## config.mk

```make
export PLATFORM = ihp-sg13g2
export DESIGN_NAME = fetch_queue_flat
export DESIGN_NICKNAME = d
export VERILOG_FILES = /design/src/rtl/pipeline_pkg.sv /design/src/rtl/fetch_queue_if.sv /design/src/rtl/sync_fifo.sv /design/src/rtl/fetch_queue.sv /design/src/flat_wrapper.sv
export SDC_FILE = /design/constraint.sdc
export NUM_CORES = 1
export LEC_CHECK = 0
export ABC_AREA = 1
export BUFFER_PORTS_ARGS = -buffer_cell sg13g2_buf_2
export CORE_ASPECT_RATIO = 1.25
export CORE_MARGIN = 30
export CORE_UTILIZATION = 52
export DETAILED_ROUTE_END_ITERATION = 8
export GPL_ROUTABILITY_DRIVEN = 0
export PLACE_DENSITY_LB_ADDON = 0.25
export SLEW_MARGIN = 20
export SYNTH_ARGS = -nofsm -noshare
export SYNTH_HDL_FRONTEND = slang
export SYNTH_SLANG_ARGS = --single-unit
```

## constraint.sdc

```tcl
create_clock -name clk -period 2.2 [get_ports clk]
set_input_delay 0.44 -clock clk [delete_from_list [all_inputs] [get_ports clk]]
set_output_delay 0.44 -clock clk [all_outputs]
set_load 0.005 [all_outputs]
```

## src/rtl/pipeline_pkg.sv

```systemverilog
// Shared types for the fetch front end: the {pc, instr} entry format and the
// instruction stride.
package pipeline_pkg;
  typedef struct packed {
    logic [31:0] pc;
    logic [31:0] instr;
  } fetch_entry_t;

  localparam int INSTR_BYTES = 4;

  // Redirect targets are word addresses; the low two bits are dropped.
  function automatic logic [31:0] align_pc(input logic [31:0] pc);
    return {pc[31:2], 2'b00};
  endfunction
endpackage

```

## src/rtl/fetch_queue_if.sv

```systemverilog
// Fetch front-end bundle: instruction memory port, redirect request and the
// decode-side valid/ready handshake. master = fetch_queue, slave = its peers.
interface fetch_queue_if #(
  parameter int DEPTH = 4
);
  localparam int CW = $clog2(DEPTH + 1);

  logic [31:0]   imem_addr;
  logic [31:0]   imem_rdata;
  logic          redirect_valid;
  logic [31:0]   redirect_pc;
  logic          out_valid;
  logic          out_ready;
  logic [31:0]   out_pc;
  logic [31:0]   out_instr;
  logic [CW-1:0] count;

  modport master (
    output imem_addr, out_valid, out_pc, out_instr, count,
    input  imem_rdata, redirect_valid, redirect_pc, out_ready
  );

  modport slave (
    input  imem_addr, out_valid, out_pc, out_instr, count,
    output imem_rdata, redirect_valid, redirect_pc, out_ready
  );
endinterface

```

## src/rtl/sync_fifo.sv

```systemverilog
// Registered FIFO with a synchronous flush. The head is read straight from
// storage, so a same-cycle push into the slot being popped is safe when full.
module sync_fifo #(
  parameter  int WIDTH = 64,
  parameter  int DEPTH = 4,
  localparam int CW    = $clog2(DEPTH + 1),
  localparam int PW    = $clog2(DEPTH)
) (
  input  logic             clk,
  input  logic             rst,
  input  logic             flush,
  input  logic             push,
  input  logic             pop,
  input  logic [WIDTH-1:0] wdata,
  output logic [WIDTH-1:0] rdata,
  output logic [CW-1:0]    count
);
  logic [WIDTH-1:0] mem_q [DEPTH];
  logic [WIDTH-1:0] mem_d [DEPTH];
  logic [PW-1:0]    rd_ptr_q, rd_ptr_d;
  logic [PW-1:0]    wr_ptr_q, wr_ptr_d;
  logic [CW-1:0]    count_q, count_d;

  always_comb begin
    mem_d    = mem_q;
    rd_ptr_d = rd_ptr_q;
    wr_ptr_d = wr_ptr_q;
    count_d  = count_q;
    if (flush) begin
      rd_ptr_d = '0;
      wr_ptr_d = '0;
      count_d  = '0;
    end else begin
      if (push) begin
        mem_d[wr_ptr_q] = wdata;
        wr_ptr_d        = wr_ptr_q + 1'b1;
      end
      if (pop) rd_ptr_d = rd_ptr_q + 1'b1;
      if (push && !pop)      count_d = count_q + 1'b1;
      else if (pop && !push) count_d = count_q - 1'b1;
    end
  end

  // Storage is cleared on reset so the head reads as zero out of reset.
  always_ff @(posedge clk or negedge rst) begin
    if (!rst) begin
      for (int i = 0; i < DEPTH; i++) mem_q[i] <= '0;
      rd_ptr_q <= '0;
      wr_ptr_q <= '0;
      count_q  <= '0;
    end else begin
      mem_q    <= mem_d;
      rd_ptr_q <= rd_ptr_d;
      wr_ptr_q <= wr_ptr_d;
      count_q  <= count_d;
    end
  end

  assign rdata = mem_q[rd_ptr_q];
  assign count = count_q;
endmodule

```

## src/rtl/fetch_queue.sv

```systemverilog
// Instruction-fetch front end: owns the fetch PC, captures {pc, instr} into a
// prefetch queue and hands the head to decode; a redirect flushes everything.
module fetch_queue
  import pipeline_pkg::*;
#(
  parameter int          DEPTH    = 4,
  parameter logic [31:0] RESET_PC = 32'h0000_0000
) (
  input logic           clk,
  input logic           rst,
  fetch_queue_if.master fq
);
  localparam int CW = $clog2(DEPTH + 1);

  logic [31:0]  pc_q, pc_d;
  logic         push, pop;
  logic [CW-1:0] cnt;
  fetch_entry_t wr_entry, head;

  assign fq.out_valid = (cnt != '0);

  // Redirect wins over everything: no push, and decode's ready is ignored.
  assign pop  = fq.out_valid & fq.out_ready & ~fq.redirect_valid;
  assign push = ~fq.redirect_valid & ((cnt < CW'(DEPTH)) | pop);

  always_comb begin
    pc_d = pc_q;
    if (fq.redirect_valid) pc_d = align_pc(fq.redirect_pc);
    else if (push)         pc_d = pc_q + 32'(INSTR_BYTES);
  end

  always_ff @(posedge clk or negedge rst) begin
    if (!rst) pc_q <= RESET_PC;
    else      pc_q <= pc_d;
  end

  assign wr_entry = '{pc: pc_q, instr: fq.imem_rdata};

  sync_fifo #(
    .WIDTH ($bits(fetch_entry_t)),
    .DEPTH (DEPTH)
  ) u_fifo (
    .clk   (clk),
    .rst   (rst),
    .flush (fq.redirect_valid),
    .push  (push),
    .pop   (pop),
    .wdata (wr_entry),
    .rdata (head),
    .count (cnt)
  );

  assign fq.imem_addr = pc_q;
  assign fq.out_pc    = head.pc;
  assign fq.out_instr = head.instr;
  assign fq.count     = cnt;
endmodule

```

## src/flat_wrapper.sv

```systemverilog
// flat-port wrapper written by rule: the top's interface ports become plain ports
module fetch_queue_flat import pipeline_pkg::*;
#(
  parameter int          DEPTH    = 4,
  parameter logic [31:0] RESET_PC = 32'h0000_0000
)
  (clk, rst, fq_imem_addr, fq_out_valid, fq_out_pc, fq_out_instr, fq_count, fq_imem_rdata, fq_redirect_valid, fq_redirect_pc, fq_out_ready);
  fetch_queue_if #(.DEPTH(DEPTH)) fq_i ();
  input logic clk;
  input logic rst;
  output wire logic [$bits(fq_i.imem_addr)-1:0] fq_imem_addr;
  output wire logic [$bits(fq_i.out_valid)-1:0] fq_out_valid;
  output wire logic [$bits(fq_i.out_pc)-1:0] fq_out_pc;
  output wire logic [$bits(fq_i.out_instr)-1:0] fq_out_instr;
  output wire logic [$bits(fq_i.count)-1:0] fq_count;
  input wire logic [$bits(fq_i.imem_rdata)-1:0] fq_imem_rdata;
  input wire logic [$bits(fq_i.redirect_valid)-1:0] fq_redirect_valid;
  input wire logic [$bits(fq_i.redirect_pc)-1:0] fq_redirect_pc;
  input wire logic [$bits(fq_i.out_ready)-1:0] fq_out_ready;
  assign fq_imem_addr = fq_i.imem_addr;
  assign fq_out_valid = fq_i.out_valid;
  assign fq_out_pc = fq_i.out_pc;
  assign fq_out_instr = fq_i.out_instr;
  assign fq_count = fq_i.count;
  assign fq_i.imem_rdata = fq_imem_rdata;
  assign fq_i.redirect_valid = fq_redirect_valid;
  assign fq_i.redirect_pc = fq_redirect_pc;
  assign fq_i.out_ready = fq_out_ready;
  fetch_queue #(.DEPTH(DEPTH), .RESET_PC(RESET_PC)) u_core (.clk(clk), .rst(rst), .fq(fq_i));
endmodule
```

==> impl_metrics.env, run 1 <==
export IMPL_status="finished, final reports clean"
export IMPL_wire_per_inst_um=27.7
export IMPL_timing_fmax_mhz=461
export IMPL_place_inst=1730
export IMPL_critPathMaxFanout=3
export IMPL_rsz0062_at_grt="true"
export IMPL_synth_cell_types=20
export IMPL_drt_pass1_iter_count=4
export IMPL_hp_start="u_core.u_fifo.mem_q[252]$_DFFE_PN0P_"
export IMPL_fin_area_sq_um=28200
export IMPL_cts_buffer_depth=3
export IMPL_layout_setup_ws_ps=32.0
export IMPL_hold_path_class="register to register"
export IMPL_hold_buffers=0
export IMPL_num_vias=11200
export IMPL_tightest_slew_ps=508
export IMPL_ir_drop_mv=18.5
export IMPL_clk_pin_slew_worst_paths_ps=20
export IMPL_io_pins=168
export IMPL_place_area_sq_um=26000
export IMPL_h_tree_depth=3
export IMPL_clk_latency_ps=310
export IMPL_crit_type="register to register"
export IMPL_grt_pass1_wl_um=76300
export IMPL_whs_ps=285
export IMPL_antenna_cells=0
export IMPL_crit_arrival_ps=2360
export IMPL_rr_startpoint="u_core.fq.imem_addr[3]$_DFFE_PN0P_"
export IMPL_drc=0
export IMPL_ys_warn_count=1
export IMPL_critPathRequiredTime_ps=2390
export IMPL_first_global_vias=11500
export IMPL_io_buffers=161
export IMPL_finalPower_mw=16.9
export IMPL_stdcell_count=1789
export IMPL_setup_tns_ps=0
export IMPL_antenna_found_initial=0
export IMPL_fin_util_pct=63.4
export IMPL_crit_start="u_core.fq.imem_addr[3]$_DFFE_PN0P_"
export IMPL_nets=1854
export IMPL_rows=62
export IMPL_cts_buffers=45
export IMPL_drt_total_wl_um=49500
export IMPL_hold_viol_final=0
export IMPL_post_place_ws_ps=42.0
export IMPL_p_leak_nw=1200
export IMPL_ys_seq_area_share_pct=59.3
export IMPL_start_util_pct=53.0
export IMPL_maxSlewHeadroom_pct=79.7
export IMPL_grtUsageTotal_pct=8.58
export IMPL_post_dp_hpwl_um=38100
export IMPL_p_per_area_nw_per_um2=601
export IMPL_dieWidth_um=250
export IMPL_dieArea_sq_um=74500
export IMPL_postSynthAreaPerCell_sq_um=16.3
export IMPL_drt_iter0_drc=610
export IMPL_drv_slew=0
export IMPL_ys_ff_latch=285
export IMPL_tap_cells=0
export IMPL_cts_sinks=285
export IMPL_period_minus_slack_ps=2170
export IMPL_drv_cap=0
export IMPL_finClkSkew_ps=8.60
export IMPL_grt_start_max_net_pins=9
export IMPL_syn_area_sq_um=23500
export IMPL_via_per_inst=6.25
export IMPL_drive_gt1_share_pct=14.2
export IMPL_drtAntennaViolNets=0
export IMPL_drv_fanout=0
export IMPL_endpoint_kind="register"
export IMPL_finalSetupViolations=0
export IMPL_die_height_um=298
export IMPL_tritoncts="done"
export IMPL_area_growth_pct=19.7
export IMPL_root_buffer="buf_8"
export IMPL_critPathLaunchType="register"
export IMPL_core_area_sq_um=44400
export IMPL_post_route_period_util_pct=98.5
export IMPL_postSynthCellCount=1444
export IMPL_grt_overflow_total=0
## path summary, 6_finish.rpt
| check | cells past startpoint | to | slack (ps) |
|---|---|---|---|
| min in group asynchronous | 2 | u_core.u_fifo.mem_q[247]$_DFFE_PN0P_ | 560 |
| max in group asynchronous | 5 | u_core.u_fifo.mem_q[201]$_DFFE_PN0P_ | 1150 |
| setup reg to reg | 18 | u_core.fq.imem_addr[31]$_DFFE_PN0P_ | 30 |
| setup / recovery | 18 | u_core.fq.imem_addr[31]$_DFFE_PN0P_ | 30 |
| hold reg to reg | 2 | u_core.u_fifo.mem_q[252]$_DFFE_PN0P_ | 290 |
| hold / removal | 2 | u_core.u_fifo.mem_q[252]$_DFFE_PN0P_ | 290 |
## routing by layer
layer	up-vias	global-route usage, %	wire (um)
Metal4	0	0.0230	1080
Metal5	-	0	0
Metal2	5180	20.8	25800
Metal3	214	14.1	22600
Metal1	5791	-	-
## cell usage after synthesis
cell type	number	area share [%]
nand2_1	407	13
o21ai_1	276	11
nand3b_1	2	0.11
nand2b_1	2	0.077
nand3_1	23	0.89
inv_2	3	0.093
xnor2_1	14	0.86
buf_1	111	3.4
buf_4	1	0.062
nor3_1	2	0.077
nor2b_1	1	0.039
a21oi_1	130	5.0
nor3_2	6	0.42
nand4_1	3	0.14
nor2_1	14	0.43
nand2_2	4	0.19
dfrbpq_1	285	59
tielo	1	0.031
inv_1	75	1.7
a22oi_1	84	3.9
## power by group
group,total (mW),switching (mW),internal (mW)
clock network,4.48,1.51,2.96
logic,2.58,1.50,1.08
registers,9.86,0.584,9.28
total,16.9,3.59,13.3
## timing repair
action | CTS | global route
setup buffers | 0 | 9
setup endpoints to repair | 0 | 7
gates resized for setup | 0 | 6
## registers in the layout, summed over array words and instances (netlist names)
name / count
u_core.u_fifo.mem_q: 248
u_core.fq.imem_addr: 30
u_core.u_fifo.count: 3
u_core.u_fifo.rd_ptr_q: 2
u_core.u_fifo.wr_ptr_q: 2
## critical path: stages (launching register included)
cell and delay [ps]:
dfrbpq_2 180, nand2_2 60, nor3_2 100, nand4_1 160, nor3_2 130, nand4_1 150, nor3_2 120, nand4_1 120
buf_2 110, nor3_2 90, nand3_1 130, nor3_2 100, nand3_1 130, nor3_2 170, nand2_2 90, nand2_2 40
nand3_1 70, nand2_1 60, nand2_2 40
## cells by family (layout without fill, tap and decap cells)
| logic type | after synthesis | in the layout | synth area share, % |
|---|---|---|---|
| AOI/OAI and AO/OA | 490 | 490 | 19.5 |
| DFF | 285 | 285 | 59.3 |
| other | 1 | 4 | 0.0308 |
| xor gates and xnor gates | 14 | 14 | 0.864 |
| buffers and inverters | 190 | 532 | 5.31 |
| and+or+nand+nor | 464 | 464 | 14.9 |
## placed cells by master, fill, tap and decap left out, drive strengths merged
master	n
nand3	23
nor2	14
nand2	411
nor3	8
dfrbpq	285
tielo	4
nand4	3
buf	454
o21ai	276
a22oi	84
a21oi	130
xnor2	14
nand2b	2
inv	78
nand3b	2
nor2b	1
## cell type report
class,count,area [sq um]
clock buffer,50,2050
fill,2254,16300
inverter,78,435
multi-input combinational,968,8310
sequential,285,14000
tie,4,29.0
timing repair buffer,404,3370
Power figures use the tool's default switching activity.
==> inputs of run 2 (changes only) <==
Settings changed: CORE_UTILIZATION 52 to 53, CTS_CLUSTER_DIAMETER set to 200, SYNTH_HIERARCHICAL set to 1.
==> run 2 against run 1 <==
Sequential share of layout area decreased by 0.51 points. Flip-flop and latch count increased by 8. Routed wire length increased by 0.91%. Via count increased by 4.0%. Hold slack improved by 1.5 ps. Synthesized cell count increased by 5.3%. Critical path type unchanged. Critical endpoint is now u_core/fq.imem_addr[29]$_DFFE_PN0P_.
==> impl_metrics.env, run 2 <==
export IMPL_post_place_ws_ps=196
export IMPL_rsz0062_at_grt="false"
export IMPL_ys_ff_latch=293
export IMPL_power_frac_clock_pct=25.0
export IMPL_critPathLaunchType="register"
export IMPL_cts_buffers=46
export IMPL_wl_metal2_um=25900
export IMPL_antenna_cells=0
export IMPL_slowest_delay_ps=220
export IMPL_cts_sinks=293
export IMPL_h_tree_depth=3
export IMPL_dieWidth_um=258
export IMPL_synth_area_leaders="dfrbpq_1 (55%), nand2_1 (11%), o21ai_1 (10%)"
export IMPL_drv_cap=0
export IMPL_status="finished, final reports clean"
export IMPL_drive_gt1_share_pct=14.8
export IMPL_stdcell_count=1876
export IMPL_drt_iter0_drc=557
export IMPL_io_buffers=163
export IMPL_syn_area_sq_um=25900
export IMPL_ir_drop_mv=8.47
export IMPL_final_cell_mix="nand2_1 (397), dfrbpq_1 (293), o21ai_1 (288)"
export IMPL_crit_type="register to register"
export IMPL_layout_setup_ws_ps=169
export IMPL_fin_util_pct=60.3
export IMPL_core_area_sq_um=48500
export IMPL_synth_top_cell_area_share_pct=55.5
export IMPL_root_buffer="buf_8"
export IMPL_critical_path_buf_inv_count=2
export IMPL_finalSetupViolations=0
export IMPL_tap_cells=0
export IMPL_fin_area_sq_um=29200
export IMPL_clk_pin_slew_worst_paths_ps=20
export IMPL_synth_common_cells="nand2_1 (397), dfrbpq_1 (293), o21ai_1 (288)"
export IMPL_antenna_found_initial=0
export IMPL_maxSlewHeadroom_pct=88.1
export IMPL_area_growth_pct=13.0
export IMPL_fill_cells=2545
export IMPL_clk_latency_ps=300
export IMPL_drc=0
export IMPL_start_util_pct=53.4
export IMPL_whs_ps=287
export IMPL_via_per_inst=6.20
export IMPL_drt_pass1_iter_count=5
export IMPL_regMostFlops="u_core/u_fifo/mem_q"
export IMPL_mostFrequentLayoutCell="nand2_1"
export IMPL_finalPower_mw=17.9
export IMPL_hold_viol_final=0
export IMPL_p_int_mw=14.0
export IMPL_switching_power_mw=3.89
export IMPL_ys_warn_count=5
export IMPL_die_height_um=307
export IMPL_crit_chain="inv_1, nor3_2, nand4_1, nor3_2, nand4_1, nor3_2, nand4_1, nor3_2, buf_2, nand2_1, xor2_1, o21ai_1"
export IMPL_critPathTopFamily="simple AND/OR/NAND/NOR gates"
export IMPL_cts_buffer_depth=3
export IMPL_grt_start_max_net_pins=9
export IMPL_period_minus_slack_ps=2030
export IMPL_combPwrFrac_pct=16.7
export IMPL_post_cts_resized=0
export IMPL_largest_register_ffs=256
export IMPL_cp_common_cell="nor3_2"
export IMPL_endpoint_kind="register"
export IMPL_p_per_area_nw_per_um2=613
export IMPL_finClkSkew_ps=3.15
export IMPL_first_global_vias=11900
export IMPL_drt_total_wl_um=49900
export IMPL_place_area_sq_um=27200
export IMPL_postSynthAreaPerCell_sq_um=17.0
export IMPL_yosysMostFrequentCell="nand2_1"
export IMPL_drtAntennaViolNets=0
export IMPL_synth_ff_type="dfrbpq_1"
export IMPL_tritoncts="done"
export IMPL_setup_tns_ps=0
export IMPL_cp_slowest_cell="dfrbpq_1"
export IMPL_p_seq_share_pct=58.3
export IMPL_ff_latch_area_sq_um=14400
export IMPL_drv_slew=0
export IMPL_rows=65
export IMPL_io_pins=168
export IMPL_multi_input_area_sq_um=8770
export IMPL_ys_seq_area_share_pct=55.5
export IMPL_p_leak_nw=1380
export IMPL_wire_per_inst_um=26.6
export IMPL_switching_share_pct=21.7
export IMPL_wl_metal3_um=22900
export IMPL_place_inst=1822
export IMPL_yosys_area_top_type="dfrbpq_1"
export IMPL_tightest_slew_ps=299
export IMPL_critPathRequiredTime_ps=2370
export IMPL_hold_path_class="register to register"
export IMPL_metal4_length_um=1140
export IMPL_nets=1942
export IMPL_dieArea_sq_um=79100
export IMPL_synth_cell_types=28
export IMPL_drv_fanout=0
export IMPL_critPathMaxFanout=5
export IMPL_post_dp_hpwl_um=39000
export IMPL_crit_arrival_ps=2200
export IMPL_timing_fmax_mhz=492
export IMPL_num_vias=11600
export IMPL_postSynthCellCount=1520
export IMPL_grt_pass1_wl_um=78400
export IMPL_grtUsageTotal_pct=8.23
export IMPL_grt_overflow_total=0
export IMPL_post_route_period_util_pct=92.3
run 2: area by class of cell:
| type | count | share of cell area [%] |
|---|---|---|
| flip-flops and latches | 293 | 49.1 |
| multi-input cells | 1014 | 30.0 |
| repair buffers | 417 | 11.9 |
| clock buffers | 50 | 7.01 |
| inverters | 98 | 1.90 |
| tie cells | 4 | 0.0993 |
run 2: worst paths after layout:
path	startpoint	to	slack [ps]	depth (start not counted)
min reg2reg	u_core/u_fifo/mem_q[230]$_DFFE_PN0P_	u_core/u_fifo/mem_q[230]$_DFFE_PN0P_	290	2
max	u_core/fq.imem_addr[5]$_DFFE_PN0P_	u_core/fq.imem_addr[29]$_DFFE_PN0P_	170	12
min	u_core/u_fifo/mem_q[230]$_DFFE_PN0P_	u_core/u_fifo/mem_q[230]$_DFFE_PN0P_	290	2
max in group asynchronous	rst	u_core/u_fifo/mem_q[140]$_DFFE_PN0P_	1100	4
min in group asynchronous	rst	u_core/u_fifo/mem_q[57]$_DFFE_PN0P_	410	1
max reg2reg	u_core/fq.imem_addr[5]$_DFFE_PN0P_	u_core/fq.imem_addr[29]$_DFFE_PN0P_	170	12
run 2: per-layer routing:
layer	track usage, %	part of all wire [%]	vias up
Metal1	-	-	6055
Metal2	19.9	52	5396
Metal3	13.5	46	183
Metal4	0.0816	2.3	0
Metal5	0	0	-
run 2: repair_timing:
action | 4_1_cts | 5_1_grt
setup buffers | 0 | 4
setup endpoints to repair | 0 | 1
hold buffers | 0 | 0
run 2: cells by family after synthesis:
| logic type | after synthesis | synth area share, % |
|---|---|---|
| XOR/XNOR | 13 | 0.730 |
| other | 1 | 0.0281 |
| AO/OA/AOI/OAI | 517 | 18.7 |
| flip-flops | 293 | 55.5 |
| buffers and inverters | 212 | 10.6 |
| AND/OR/NAND/NOR | 484 | 14.4 |
run 2: worst reg2reg max path, stage delays in order, from the launching register on:
cell and delay (ps):
dfrbpq_1 220, inv_1 100, nor3_2 120, nand4_1 160, nor3_2 130, nand4_1 180
nor3_2 190, nand4_1 200, nor3_2 200, buf_2 140, nand2_1 80, xor2_1 110
o21ai_1 80
run 2: power by group through the flow:
stage	logic, mW	clock network, mW	registers, mW
final	2.98	4.48	10.5
after detailed placement	3.01	0	10.5
after global routing	3.42	4.71	10.6
after CTS	3.03	4.52	10.5
after global placement	2.91	0	10.5
after floorplan	1.90	0	10.3
==> inputs of run 3 (changes only) <==
Settings changed: RECOVER_POWER set to 50.
==> run 3 against run 2 <==
Via count about the same. Global-route usage unchanged. Sequential power about the same. Design area down 0.35%. Maximum frequency up 0.32%. Register-to-register slack hardly changed. Flip-flop and latch count did not move. Routed wire length about the same. Die area is the same. Sequential share of layout area rose by 0.17 points. Largest cell class unchanged. Highest routed layer unchanged.
==> impl_metrics.env, run 3 (synthesized netlist as in run 2, its figures left out) <==
export IMPL_largest_register_ffs=256
export IMPL_first_global_vias=11900
export IMPL_ir_drop_mv=8.48
export IMPL_fin_area_sq_um=29100
export IMPL_cts_buffer_depth=3
export IMPL_endpoint_kind="register"
export IMPL_drc=0
export IMPL_grt_start_max_net_pins=9
export IMPL_clk_pin_slew_worst_paths_ps=20
export IMPL_io_pins=168
export IMPL_die_height_um=307
export IMPL_drv_slew=0
export IMPL_drive_gt1_share_pct=12.4
export IMPL_post_place_ws_ps=196
export IMPL_tightest_slew_ps=297
export IMPL_dieWidth_um=258
export IMPL_antenna_found_initial=0
export IMPL_drtAntennaViolNets=0
export IMPL_place_area_sq_um=27200
export IMPL_critPathLaunchType="register"
export IMPL_post_route_period_util_pct=92.0
export IMPL_antenna_cells=0
export IMPL_cts_sinks=293
export IMPL_layout_setup_ws_ps=176
export IMPL_core_area_sq_um=48500
export IMPL_via_per_inst=6.20
export IMPL_drt_iter0_drc=578
export IMPL_critPathMaxFanout=5
export IMPL_regMostFlops="u_core/u_fifo/mem_q"
export IMPL_final_cell_mix="nand2_1 (398), dfrbpq_1 (293), o21ai_1 (288)"
export IMPL_p_leak_nw=1380
export IMPL_nets=1942
export IMPL_root_buffer="buf_8"
export IMPL_grt_overflow_total=0
export IMPL_drv_cap=0
export IMPL_h_tree_depth=3
export IMPL_grtUsageTotal_pct=8.23
export IMPL_post_cts_resized=0
export IMPL_post_dp_hpwl_um=39000
export IMPL_start_util_pct=53.4
export IMPL_area_growth_pct=12.7
export IMPL_finalSetupViolations=0
export IMPL_drv_fanout=0
export IMPL_hold_path_class="register to register"
export IMPL_num_vias=11600
export IMPL_grt_pass1_wl_um=78400
export IMPL_critPathRequiredTime_ps=2370
export IMPL_cts_buffers=46
export IMPL_drt_pass1_iter_count=5
export IMPL_fin_util_pct=60.1
export IMPL_clk_latency_ps=300
export IMPL_mostFrequentLayoutCell="nand2_1"
export IMPL_wire_per_inst_um=26.6
export IMPL_status="finished, final reports clean"
export IMPL_timing_fmax_mhz=494
export IMPL_drt_total_wl_um=50000
export IMPL_rsz0062_at_grt="false"
export IMPL_finClkSkew_ps=3.37
export IMPL_tritoncts="done"
export IMPL_period_minus_slack_ps=2020
export IMPL_maxSlewHeadroom_pct=88.2
export IMPL_io_buffers=163
export IMPL_hold_viol_final=0
export IMPL_rows=65
export IMPL_dieArea_sq_um=79100
export IMPL_p_per_area_nw_per_um2=614
export IMPL_setup_tns_ps=0
export IMPL_tap_cells=0
export IMPL_crit_arrival_ps=2200
export IMPL_crit_type="register to register"
[run 3: metal layers]
layer / vias up / global-route usage (%) / wire length [um]
Metal5: - / 0 / 0
Metal3: 182 / 13.5 / 22900
Metal2: 5392 / 19.9 / 25800
Metal4: 0 / 0.0816 / 1220
Metal1: 6059 / - / -
[run 3: repair_timing]
action,4_1_cts,5_1_grt
setup endpoints to repair,0,1
setup buffers,0,4
hold buffers,0,0
[run 3: layout make-up]
| cell class | instances | area (sq um) |
|---|---|---|
| timing repair buffer | 417 | 3390 |
| fill | 2574 | 19300 |
| multi-input combinational | 1014 | 8770 |
| clock buffer | 50 | 2050 |
| tie | 4 | 29.0 |
| sequential | 293 | 14400 |
| inverter | 98 | 555 |
[run 3: report_power, final]
part / internal [mW] / switching (mW)
clock network: 2.96 / 1.51
logic: 1.28 / 1.68
registers: 9.76 / 0.693
[run 3: worst paths after layout]
path	from	to	slack, ps	depth (start not counted)
worst max register to register	u_core/fq.imem_addr[5]$_DFFE_PN0P_	u_core/fq.imem_addr[29]$_DFFE_PN0P_	180	12
min in group asynchronous	rst	u_core/u_fifo/mem_q[57]$_DFFE_PN0P_	480	1
max in group asynchronous	rst	u_core/u_fifo/mem_q[88]$_DFFE_PN0P_	880	4
worst min register to register	u_core/u_fifo/mem_q[230]$_DFFE_PN0P_	u_core/u_fifo/mem_q[230]$_DFFE_PN0P_	290	2
worst min-delay path	u_core/u_fifo/mem_q[230]$_DFFE_PN0P_	u_core/u_fifo/mem_q[230]$_DFFE_PN0P_	290	2
worst max-delay path	u_core/fq.imem_addr[5]$_DFFE_PN0P_	u_core/fq.imem_addr[29]$_DFFE_PN0P_	180	12
[run 3: stage by stage]
step	power, mW	hold slack [ps]	instances
2_1_floorplan	12.2	267	1523
3_3_place_gp	13.4	277	1822
3_5_place_dp	13.5	281	1822
4_1_cts	18.0	283	1872
5_1_grt	18.7	278	1876
6_report	17.9	286	1876
[run 3: critical path, stage by stage, from the launching register on]
cell      delay [ps]
dfrbpq_1         210
inv_1             90
nor3_2           120
nand4_1          160
nor3_2           130
nand4_1          170
nor3_2           180
nand4_1          200
nor3_2           200
buf_2            140
nand2_1           80
xor2_1           110
o21ai_1           80
